--- config.mk ---
export PLATFORM = ihp-sg13g2
export DESIGN_NAME = move_queue
export DESIGN_NICKNAME = d
export VERILOG_FILES = /design/src/rtl/move_defs_pkg.sv /design/src/rtl/move_ring_buffer.sv /design/src/rtl/move_queue.sv
export SDC_FILE = /design/constraint.sdc
export NUM_CORES = 1
export LEC_CHECK = 0
export ABC_AREA = 1
export BUFFER_PORTS_ARGS = -buffer_cell sg13g2_buf_2
export CELL_PAD_IN_SITES_DETAIL_PLACEMENT = 1
export CELL_PAD_IN_SITES_GLOBAL_PLACEMENT = 2
export CORE_MARGIN = 20
export CORE_UTILIZATION = 40
export CTS_CLUSTER_DIAMETER = 100
export CTS_CLUSTER_SIZE = 8
export DETAILED_ROUTE_END_ITERATION = 6
export PLACE_DENSITY = 0.89
export SLEW_MARGIN = 20
export SYNTH_ARGS = -nofsm -noshare
export SYNTH_HDL_FRONTEND = slang
export SYNTH_SLANG_ARGS = --single-unit
export TNS_END_PERCENT = 1
--- constraint.sdc ---
create_clock -name clock_25mhz -period 3.4 [get_ports clock_25mhz]
set_input_delay 0 -clock clock_25mhz [delete_from_list [all_inputs] [get_ports clock_25mhz]]
set_output_delay 0 -clock clock_25mhz [all_outputs]
set_load 0.005 [all_outputs]
--- src/rtl/move_defs_pkg.sv ---
// move_defs: shared cube-move codes, colour codes, FSM state types and move helpers
// Codes 2..13 are valid moves; 0, 1, 14 and 15 terminate a batch.
// A move and its inverse differ only in bit 0.
package move_defs;
    localparam logic [3:0] R  = 4'd2;
    localparam logic [3:0] RI = 4'd3;
    localparam logic [3:0] U  = 4'd4;
    localparam logic [3:0] UI = 4'd5;
    localparam logic [3:0] F  = 4'd6;
    localparam logic [3:0] FI = 4'd7;
    localparam logic [3:0] L  = 4'd8;
    localparam logic [3:0] LI = 4'd9;
    localparam logic [3:0] B  = 4'd10;
    localparam logic [3:0] BI = 4'd11;
    localparam logic [3:0] D  = 4'd12;
    localparam logic [3:0] DI = 4'd13;

    typedef enum logic [2:0] {C_WHITE, C_YELLOW, C_RED, C_ORANGE, C_GREEN, C_BLUE} color_t;
    typedef enum logic {L_IDLE, L_PUSH} load_state_t;
    typedef enum logic {D_IDLE, D_WAIT} disp_state_t;

    function automatic logic is_move(input logic [3:0] m);
        return m >= R && m <= DI;
    endfunction

    function automatic logic [3:0] inverse(input logic [3:0] m);
        return m ^ 4'd1;
    endfunction
endpackage

--- src/rtl/move_ring_buffer.sv ---
// move_ring_buffer: DEPTH x 4-bit circular queue with head pop and tail pop
// Ports: clock_25mhz/reset (sync, active-high); clear empties the queue;
// push writes push_data at the tail; pop_head drops the oldest entry;
// pop_tail drops the newest entry; head_data/tail_data show the oldest/newest
// entries; count is the occupancy. The caller never pushes and tail-pops
// together, and never pushes when full.
module move_ring_buffer #(
    parameter int DEPTH = 64
) (
    input  logic                     clock_25mhz,
    input  logic                     reset,
    input  logic                     clear,
    input  logic                     push,
    input  logic [3:0]               push_data,
    input  logic                     pop_head,
    input  logic                     pop_tail,
    output logic [3:0]               head_data,
    output logic [3:0]               tail_data,
    output logic [$clog2(DEPTH):0]   count
);
    localparam int AW = $clog2(DEPTH);
    localparam int CW = AW + 1;

    logic [3:0]    mem [DEPTH];
    logic [AW-1:0] head;
    logic [AW-1:0] tail;
    logic [AW-1:0] tail_prev;

    assign tail_prev = tail - 1'b1;
    assign head_data = mem[head];
    assign tail_data = mem[tail_prev];

    always_ff @(posedge clock_25mhz) begin
        if (reset || clear) begin
            head  <= '0;
            tail  <= '0;
            count <= '0;
        end else begin
            tail  <= push ? tail + 1'b1 : pop_tail ? tail_prev : tail;
            head  <= pop_head ? head + 1'b1 : head;
            count <= count + CW'(push) - CW'(pop_head) - CW'(pop_tail);
        end
    end

    always_ff @(posedge clock_25mhz) begin
        if (push) mem[tail] <= push_data;
    end
endmodule

--- src/rtl/move_queue.sv ---
// move_queue: buffers batches of cube moves, cancels move/inverse pairs, dispatches to the stepper
// Ports: clock_25mhz/reset (sync, active-high); load latches batch (slot 0 first);
// flush empties the queue and aborts loading; run enables dispatch;
// next_move/move_start present a move to the stepper, move_done ends it;
// load_busy, count, empty, full, overflow (sticky), dispatched and idle report status.
module move_queue
    import move_defs::*;
#(
    parameter int BATCH     = 50,
    parameter int DEPTH     = 64,
    parameter bit CANCEL_EN = 1'b1
) (
    input  logic                     clock_25mhz,
    input  logic                     reset,
    input  logic                     load,
    input  logic [BATCH*4-1:0]       batch,
    input  logic                     flush,
    input  logic                     run,
    output logic [3:0]               next_move,
    output logic                     move_start,
    input  logic                     move_done,
    output logic                     load_busy,
    output logic [$clog2(DEPTH):0]   count,
    output logic                     empty,
    output logic                     full,
    output logic                     overflow,
    output logic [15:0]              dispatched,
    output logic                     idle
);
    localparam int CW = $clog2(DEPTH) + 1;
    localparam int IW = $clog2(BATCH + 1);

    load_state_t        l_state, l_next;
    disp_state_t        d_state, d_next;
    logic [BATCH*4-1:0] slots;
    logic [IW-1:0]      idx;
    logic [3:0]         m;
    logic [3:0]         head_data;
    logic [3:0]         tail_data;
    logic               slot_valid;
    logic               pop;
    logic               cancel;
    logic               push;
    logic               drop;

    // The latched batch shifts down one slot per cycle, so the current slot is always bits [3:0].
    assign m          = slots[3:0];
    assign slot_valid = l_state == L_PUSH && is_move(m) && !flush;
    assign pop        = d_state == D_IDLE && run && count != '0 && !flush;
    // With one entry the head is the tail, so a same-cycle pop removes the entry we would cancel against.
    assign cancel     = CANCEL_EN && slot_valid && count != '0 && tail_data == inverse(m) && !(pop && count == CW'(1));
    assign push       = slot_valid && !cancel && count != CW'(DEPTH);
    assign drop       = slot_valid && !cancel && count == CW'(DEPTH);

    assign load_busy  = l_state == L_PUSH;
    assign empty      = count == '0;
    assign full       = count == CW'(DEPTH);
    assign idle       = empty && !load_busy && d_state == D_IDLE;

    move_ring_buffer #(.DEPTH(DEPTH)) u_ring (
        .clock_25mhz (clock_25mhz),
        .reset       (reset),
        .clear       (flush),
        .push        (push),
        .push_data   (m),
        .pop_head    (pop),
        .pop_tail    (cancel),
        .head_data   (head_data),
        .tail_data   (tail_data),
        .count       (count)
    );

    always_comb begin
        l_next = l_state;
        d_next = d_state;
        if (flush) l_next = L_IDLE;
        else if (l_state == L_IDLE) l_next = load ? L_PUSH : L_IDLE;
        else l_next = (!is_move(m) || idx == IW'(BATCH - 1)) ? L_IDLE : L_PUSH;
        if (d_state == D_IDLE) d_next = pop ? D_WAIT : D_IDLE;
        else d_next = move_done ? D_IDLE : D_WAIT;
    end

    always_ff @(posedge clock_25mhz) begin
        if (reset) begin
            l_state    <= L_IDLE;
            d_state    <= D_IDLE;
            slots      <= '0;
            idx        <= '0;
            next_move  <= '0;
            move_start <= 1'b0;
            overflow   <= 1'b0;
            dispatched <= '0;
        end else begin
            l_state    <= l_next;
            d_state    <= d_next;
            move_start <= pop;
            overflow   <= flush ? 1'b0 : overflow | drop;
            if (pop) begin
                next_move  <= head_data;
                dispatched <= dispatched + 16'd1;
            end
            if (l_state == L_IDLE && load) begin
                slots <= batch;
                idx   <= '0;
            end else if (l_state == L_PUSH) begin
                slots <= slots >> 4;
                idx   <= idx + 1'b1;
            end
        end
    end
endmodule

==> out/metrics.cfg, run 1 <==
[die]
fp.dieH_um=385.3
start_util=0.4063
rows=90
taps=0
die_x_um=385.3
core_mm2=0.1174
num_io_pins=239
dieArea_mm2=0.1485

[critical_path]
cp_max_fo=8
crit_path_cell_trace=buf_1 > buf_2 > inv_2 > nor2_1 > buf_8 > buf_2 > buf_1 > a22oi_1 > nand3_1 > nand3_1 > nand3_1 > nand3_1 > nand3_1 > nand2_1 > nor2b_2 > nand2_2 > nand3_1 > buf_8 > buf_1 > nor2b_1 > nand2_1 > o21ai_1
cp_common_cell=nand3_1
slowest_stage=nand2_1
crit_path_end_kind=flop
required_ps=3580
start_kind=flop
path_buf_inv=8
crit_family=simple AND/OR/NAND/NOR gates
arrival_ps=3410
cp_slowest_stage_delay_ps=330
ff2ff_setup_slack_ps=170
crit_type=flop to flop

[timing]
drv_fanout=1
maxSlewViolCount=0
timing.setup.tns_ps=0
period_minus_slack_ps=3233
final_hold_viol_count=0
tightest_slew_ps=813.1
slew_headroom=0.6757
fmax_mhz=309.3
rsz0062_at_grt=true
clock_skew_ps=8.614
post-route-period-util=0.9508
setup_viol=0

[global_routing]
grtUsagemetal2=0.3068
antenna_found_initial=1
use_metal3=0.1815
grt_overflow_total=0
grt_pass1_wl_mm=206.4
gr-usage-metal4=0.007583
grt_max_degree=17
grt_pass1_vias=26570
grt.total_usage=0.1206
busiest_layer=Metal2

[logic_synthesis]
avgSynthCellArea_um2=15.31
syn_inst=3116
synth_top_area_cell=dfrbpq_1
synth.distinct_cells=33
synth_top_area_frac=0.5187
synth-seq-cells=505
synth-simple-area-share=0.2395
netlist_area_mm2=0.04771
synth_area_leaders=dfrbpq_1 52%, nand2_1 9.7%, o21ai_1 5.9%
muxShareOfSynthArea=0
yosys.cell_count.top_type=nand2_1
synth_comb_area_leader=simple AND/OR/NAND/NOR gates
synth_compound_area_frac=0.1697
synth_common_cells=640 x nand2_1, 505 x dfrbpq_1, 310 x o21ai_1
ys.flop_type=dfrbpq_1
synth_xor_area_frac=0.003347
yosysWarningCount=1
yosysSeqAreaShare=0.5187

[clock_tree]
clockBufferDepth=3
clkSinkCount=505
clk_pin_slew_ps=30
htreeDepth=4
numCtsBuffers=82
cts-root-buf=buf_16
tritoncts=built
clk_latency_ps=340

[finish]
final_layout_size_suffix_gt1_frac=0.1049
area_growth_syn_to_layout_pct=28.81
fin_cells=4215
fin_nets=4401

[power]
p_leak_nw=3447
power_density_mw_per_mm2=249.9
ir_worst_vdd_mv=9.216

[run]
drv_cap=0

[drt]
drc_errors=0
wire_per_inst_um=33.42
routed_wl_mm=140.9
drtAntennaViolNets=0
viasPerCell=6.150
drt_first_pass_iters=5
dr_total_vias=25920
drtIter0Drc=1755

[place]
io_buffers=238
place_congestion=0.5446
dp.cells=3905
dp_hpwl_mm=101.2

[outcome]
violations=max-fanout violations
outcome=finished with violations

[hold_path]
hold_class=input pin to flop

[final timing paths]
kind | cells after the start | to | startpoint
min reg2reg | 2 | u_ring.mem[13][3] | u_ring.mem[13][3]
min | 5 | slots[58] | load
max | 22 | u_ring.mem[45][3] | u_ring.tail[0]
max reg2reg | 22 | u_ring.mem[45][3] | u_ring.tail[0]
[what timing repair did]
item,4_1_cts,5_1_grt
gates resized for setup,0,32
hold buffers,204,1
hold endpoints to repair,202,1
setup endpoints to repair,0,216
setup buffers,0,1
[layout make-up]
type                       instances  area (um^2)
sequential                       505        24740
antenna                            1        5.443
multi-input combinational       2219        19780
tie                              505         3665
inverter                          87        564.3
clock buffer                     100         4492
clock inverter                     3        16.33
timing repair buffer             795         8190
fill                            8032        55960
[layer usage]
| layer | wire length, um | vias to the layer above |
|---|---|---|
| Metal5 | 24 | - |
| Metal4 | 7408 | 6 |
| Metal3 | 58900 | 784 |
| Metal2 | 74550 | 12380 |
| Metal1 | - | 12760 |
[stage by stage]
stage	total power, mW	instance area, um^2	utilization	hold WS, ps	setup WS [ps]
after floorplan	8.728	51360	-	114.5	1169
after global placement	8.993	53460	0.4554	148.7	214.9
after detailed placement	9.006	53460	0.4554	155.5	167.2
after CTS	15.31	61300	0.5221	1.445	135.2
after global routing	15.70	61450	0.5234	149.8	-63.64
final	15.35	61450	0.5234	200.5	167.3
[report_power, final]
group	total, mW	switching (mW)	internal, mW
logic	0.838	0.476	0.361
clock network	6.22	1.99	4.22
registers	8.30	0.0687	8.23
total	15.4	2.53	12.8
[registers in the layout (all words and copies together), names as in the netlist]
register and cells:
slots 200, overflow 1, u_ring.count 7, idx 6, move_start 1, u_ring.mem 256, u_ring.head 6, next_move 4
load_busy 1, d_state 1, u_ring.tail 6, dispatched 16
[kinds of logic (layout without fill, tap and decap cells)]
group	count (synthesis)	after routing
flip-flops	505	505
XOR/XNOR	11	11
other	1	506
buffers and inverters	391	985
AND/OR/NAND/NOR	1421	1421
AO/OA/AOI/OAI	787	787
[placed cells by master, fill, tap and decap left out]
master / Yosys / routed
buf_2: 31 / 263
xor2_1: 3 / 3
nor2b_1: 129 / 127
nand2_1: 640 / 619
a21oi_1: 175 / 175
nor4_1: 1 / 1
dlygate4sd3_1: 0 / 205
nor3_1: 51 / 51
nor2_2: 5 / 6
xnor2_1: 8 / 8
and2_1: 6 / 6
tiehi: 1 / 505
nand2_2: 17 / 38
antennanp: 0 / 1
nand3_1: 252 / 252
a21o_1: 1 / 1
nor2_1: 211 / 210
inv_8: 2 / 2
buf_1: 236 / 318
nor3_2: 1 / 1
buf_8: 16 / 4
dfrbpq_1: 505 / 505
nand2b_1: 97 / 97
buf_16: 1 / 98
buf_4: 20 / 7
o21ai_1: 310 / 310
inv_4: 2 / 2
inv_1: 68 / 71
a221oi_1: 114 / 114
and3_1: 1 / 1
a22oi_1: 187 / 187
nand4_1: 6 / 6
inv_16: 1 / 1
inv_2: 14 / 14
nor2b_2: 4 / 6
[worst register-to-register path: cells and delay by family, from the launching register on]
family / cells / stage delay, ps
buffers and inverters: 8 / 1050
AND/OR/NAND/NOR: 12 / 1530
AO/OA/AOI/OAI: 2 / 290
flip-flops: 1 / 190
Power figures use the tool's default switching activity.
==> inputs of run 2 (changes only) <==
--- a/config.mk
+++ b/config.mk
@@ -15,6 +15,7 @@
 export CTS_CLUSTER_SIZE = 8
 export DETAILED_ROUTE_END_ITERATION = 6
 export PLACE_DENSITY = 0.89
+export SETUP_SLACK_MARGIN = 0.2
 export SLEW_MARGIN = 20
 export SYNTH_ARGS = -nofsm -noshare
 export SYNTH_HDL_FRONTEND = slang
==> run 2 against run 1 <==
Against the previous run: the run still ends with max-fanout violations unresolved; register-to-register slack gained 180 ps; combinational power is essentially flat; count of clock-buffer cells in the layout is the same; non-clock buffer count grew 6; final area grew 0.26%; highest routed layer unchanged.
==> out/metrics.cfg, run 2 (synthesized netlist as in run 1, its figures left out) <==
[timing]
fmax_mhz=327.2
maxSlewViolCount=0
timing.setup.tns_ps=0
drv_fanout=1
period_minus_slack_ps=3056
tightest_slew_ps=817.6
setup_viol=0
holdWs_ps=195.1
worst_slack_ps=343.9
final_hold_viol_count=0
post-route-period-util=0.8989
slew_headroom=0.6739
rsz0062_at_grt=true
clock_skew_ps=8.703

[drt]
drc_errors=0
dr_total_vias=25910
drt_first_pass_iters=7
drtIter0Drc=1774
viasPerCell=6.137
drtAntennaViolNets=0
wire_per_inst_um=33.34
routed_wl_mm=140.7

[hold_path]
hold_class=input pin to flop
worstHoldStart=load

[place]
place_congestion=0.5446
place_area_mm2=0.05346
preCtsSetupSlack_ps=167.2
dp_hpwl_mm=101.2
io_buffers=238
dp.cells=3905

[finish]
area_growth_syn_to_layout_pct=29.14
mostFrequentLayoutCell=nand2_1
largest_reg_flops=256
fin_area_mm2=0.06161
largest_register=u_ring.mem
final_cell_mix=608 x nand2_1, 505 x tiehi, 504 x dfrbpq_1, 312 x buf_1, 310 x o21ai_1
fin_nets=4407
reg_top3=u_ring.mem (256), slots (200), dispatched (16)
final_layout_size_suffix_gt1_frac=0.1114
fin_cells=4221
fin_util=0.5247

[clock_tree]
clkSinkCount=505
clockBufferDepth=3
tritoncts=built
htreeDepth=4
numCtsBuffers=82
clk_pin_slew_ps=30
cts-root-buf=buf_16
clk_latency_ps=340

[outcome]
violations=max-fanout violations
outcome=finished with violations

[critical_path]
cp_max_fo=8
crit_type=flop to flop
startpoint=u_ring.tail[0]
arrival_ps=3250
r2r_start=u_ring.tail[0]
required_ps=3590
start_kind=flop
crit_path_end_kind=flop
ff2ff_setup_slack_ps=340

[die]
rows=90
fp.dieH_um=385.3
core_mm2=0.1174
num_io_pins=239
start_util=0.4063
dieArea_mm2=0.1485
die_x_um=385.3
taps=0

[power]
power_density_mw_per_mm2=249.3
power_mw=15.36
p_leak_nw=3440
ir_worst_vdd_mv=9.216

[global_routing]
grt_max_degree=17
grt_pass1_wl_mm=206.4
antenna_found_initial=1
grt_pass1_vias=26570
grt.total_usage=0.1206
grt_overflow_total=0

[run]
drv_cap=0

==> run 2: changes by cell type in the layout (fill, tap and decap cells not counted), moves of 2 or more <==
cell     delta
nor3_2      +2
nor3_1      -2
buf_4       +3
nand2_1    -11
nor2b_2     +2
buf_2       +8
buf_1       -6
nand2_2    +11
nor2b_1     -2
==> run 2: per-layer routing <==
metal	wire length, um	up-vias	GRT usage
Metal1	-	12770	-
Metal2	74280	12350	0.3068
Metal4	7702	11	0.007583
Metal3	58630	781	0.1815
Metal5	125	-	0
==> run 2: cell type report <==
class | instances | area [um^2]
inverter | 87 | 564.3
clock inverter | 3 | 16.33
fill | 8022 | 55800
multi-input combinational | 2219 | 19840
timing repair buffer | 801 | 8286
tie | 505 | 3665
clock buffer | 100 | 4492
sequential | 505 | 24740
antenna | 1 | 5.443
==> run 2: path summary, 6_finish.rpt <==
path / end / cells after the start
min: slots[58] / 5
min reg2reg: u_ring.mem[13][3] / 2
max reg2reg: u_ring.mem[4][0] / 21
max: u_ring.mem[4][0] / 21
==> run 2: power breakdown <==
group	internal, mW	switching, mW
registers	8.23	0.0683
clock network	4.22	1.99
logic	0.362	0.476
==> run 2: worst max-delay path: stages, from the launching register on <==
cell and delay (ps):
dfrbpq_1 180, buf_2 120, buf_2 140, inv_2 70, nand2_1 370, nor2_1 130
nor2_1 70, nand3_1 60, nand3_1 100, nand3_1 100, nand3_1 180, nand2_1 80
nand2_1 60, nand2_1 70, nor2_2 50, nand2_2 60, nand3_1 140, buf_8 120
buf_2 120, nor2b_1 180, nand2_1 340, o21ai_1 170
==> run 2: timing repair <==
| action | in CTS | in global routing |
|---|---|---|
| hold endpoints to repair | 202 | 1 |
| setup buffers | 0 | 7 |
| hold buffers | 204 | 1 |
| pin swaps | 0 | 6 |
| setup endpoints to repair | 71 | 249 |
| gates resized for setup | 0 | 62 |
==> inputs of run 3 (changes only) <==
--- a/config.mk
+++ b/config.mk
@@ -14,7 +14,7 @@
 export CTS_CLUSTER_DIAMETER = 100
 export CTS_CLUSTER_SIZE = 8
 export DETAILED_ROUTE_END_ITERATION = 6
-export PLACE_DENSITY = 0.89
+export PLACE_DENSITY = 0.94
 export SETUP_SLACK_MARGIN = 0.2
 export SLEW_MARGIN = 20
 export SYNTH_ARGS = -nofsm -noshare
==> run 3 against run 2 <==
Against the previous run: the flow still finishes with violations (max-fanout violations); clock power grew 1%; sequential cell count did not move; worst setup slack got worse by 92 ps; wire length up 8.4%; final cell count is 0.17% lower; final area rose by 0.11%; count of clock-buffer cells in the layout shrank 2; utilization increased by 0.060 points; register-to-register slack got worse by 90 ps; critical path depth is 7 higher; sequential share of layout area is essentially flat; power increased by 0.81%; largest cell class unchanged.
==> out/metrics.cfg, run 3 (synthesized netlist as in run 1, its figures left out) <==
[timing]
period_minus_slack_ps=3148
drv_fanout=1
clock_skew_ps=11.48
tightest_slew_ps=953.3
slew_headroom=0.6198
post-route-period-util=0.9259
maxSlewViolCount=0
rsz0062_at_grt=false
setup_viol=0
holdWs_ps=68.84
fmax_mhz=317.7
final_hold_viol_count=0

[finish]
largest_reg_flops=256
final_cell_mix=582 x nand2_1, 505 x tiehi, 503 x dfrbpq_1, 310 x o21ai_1, 304 x buf_1
fillers=7934
mostFrequentLayoutCell=nand2_1
reg_top3=u_ring.mem (256), slots (200), dispatched (16)
largest_register=u_ring.mem
final_layout_size_suffix_gt1_frac=0.1184
area_growth_syn_to_layout_pct=29.29
fin_cells=4214
antenna_cells=0
fin_nets=4401
fin_area_mm2=0.06168

[drt]
routed_wl_mm=152.6
drt_first_pass_iters=5
viasPerCell=6.486
drtIter0Drc=2184
wl_metal3_mm=60.52
drtAntennaViolNets=0
wire_per_inst_um=36.22
dr_total_vias=27330
dr_wl_metal4_mm=10.64
drc_errors=0
metal2_length_mm=81.39

[critical_path]
cp_max_fo=8
slowest_stage=dfrbpq_2
start_kind=flop
crit_type=flop to flop
cp_slowest_stage_delay_ps=240
crit_path_end_kind=flop
required_ps=3600
cp_common_cell=nand2_1
arrival_ps=3350

[place]
dp_hpwl_mm=100.4
place_area_mm2=0.05318
place_congestion=0.5486
io_buffers=238
dp.cells=3875

[die]
die_x_um=385.3
rows=90
fp.dieH_um=385.3
start_util=0.4063
num_io_pins=239
taps=0
dieArea_mm2=0.1485
core_mm2=0.1174

[global_routing]
antenna_found_initial=2
grt.total_usage=0.1307
grt_overflow_total=0
grt_max_degree=17
grt_pass1_vias=27350
grt_pass1_wl_mm=221.1

[outcome]
violations=max-fanout violations
outcome=finished with violations

[clock_tree]
clk_pin_slew_ps=30
htreeDepth=4
cts-root-buf=buf_16
numCtsBuffers=82
clkSinkCount=505
tritoncts=built
clk_latency_ps=350
clockBufferDepth=3

[hold_path]
hold_class=input pin to flop

[power]
p_leak_nw=3441
ir_worst_vdd_mv=9.506
power_density_mw_per_mm2=251.0

[run]
drv_cap=0

==> run 3: stage by stage <==
stage                     setup TNS, ps  power, mW  worst slack (ps)  utilization
after CTS                             0      15.28             38.12       0.5212
after floorplan                       0      8.728              1169            -
after global placement            -2093      8.987            -123.8       0.4530
final                                 0      15.48             252.0       0.5253
after detailed placement         -15880      9.001            -248.4       0.4530
after global routing                  0      15.78             147.6       0.5253
==> run 3: repair_timing <==
action	CTS	global route
hold buffers	209	0
endpoints found under the setup margin	251	262
pin swaps	0	12
setup buffers	1	26
endpoints found under the hold margin	202	0
resized for setup	32	69
==> run 3: final cells by class <==
cell class | count | area [um^2] | share of cell area
clock buffer | 98 | 4445 | 0.07207
clock inverter | 5 | 34.47 | 0.0005589
inverter | 87 | 567.9 | 0.009208
multi-input combinational | 2219 | 19930 | 0.3231
sequential | 505 | 24740 | 0.4012
tie | 505 | 3665 | 0.05942
timing repair buffer | 795 | 8292 | 0.1344
==> run 3: routing by layer <==
layer	part of all wire	vias up	global-route usage
Metal5	0.00041	-	0
Metal2	0.53	13380	0.3454
Metal4	0.070	6	0.01036
Metal3	0.40	1186	0.1844
Metal1	-	12760	-
==> run 3: final timing paths <==
| check | slack [ps] | endpoint | cells past startpoint | start |
|---|---|---|---|---|
| worst min register to register | 290 | u_ring.mem[5][1] | 2 | u_ring.mem[5][1] |
| worst max register to register | 250 | u_ring.count[5] | 28 | u_ring.tail[1] |
| worst min-delay path | 70 | u_ring.count[6] | 4 | flush |
| worst max-delay path | 250 | u_ring.count[5] | 28 | u_ring.tail[1] |
==> run 3: critical path, delay by kind of cell, from the launching register on <==
family / cells / cell delay [ps]
and+or+nand+nor: 19 / 1780
AOI/OAI and AO/OA: 1 / 70
DFF: 1 / 240
xor gates and xnor gates: 1 / 80
buffers and inverters: 7 / 830
==> run 3: report_power, final <==
| part | total, mW | internal, mW | switching (mW) |
|---|---|---|---|
| logic | 0.873 | 0.365 | 0.507 |
| registers | 8.30 | 8.23 | 0.0731 |
| clock network | 6.30 | 4.19 | 2.11 |
| total | 15.5 | 12.8 | 2.69 |
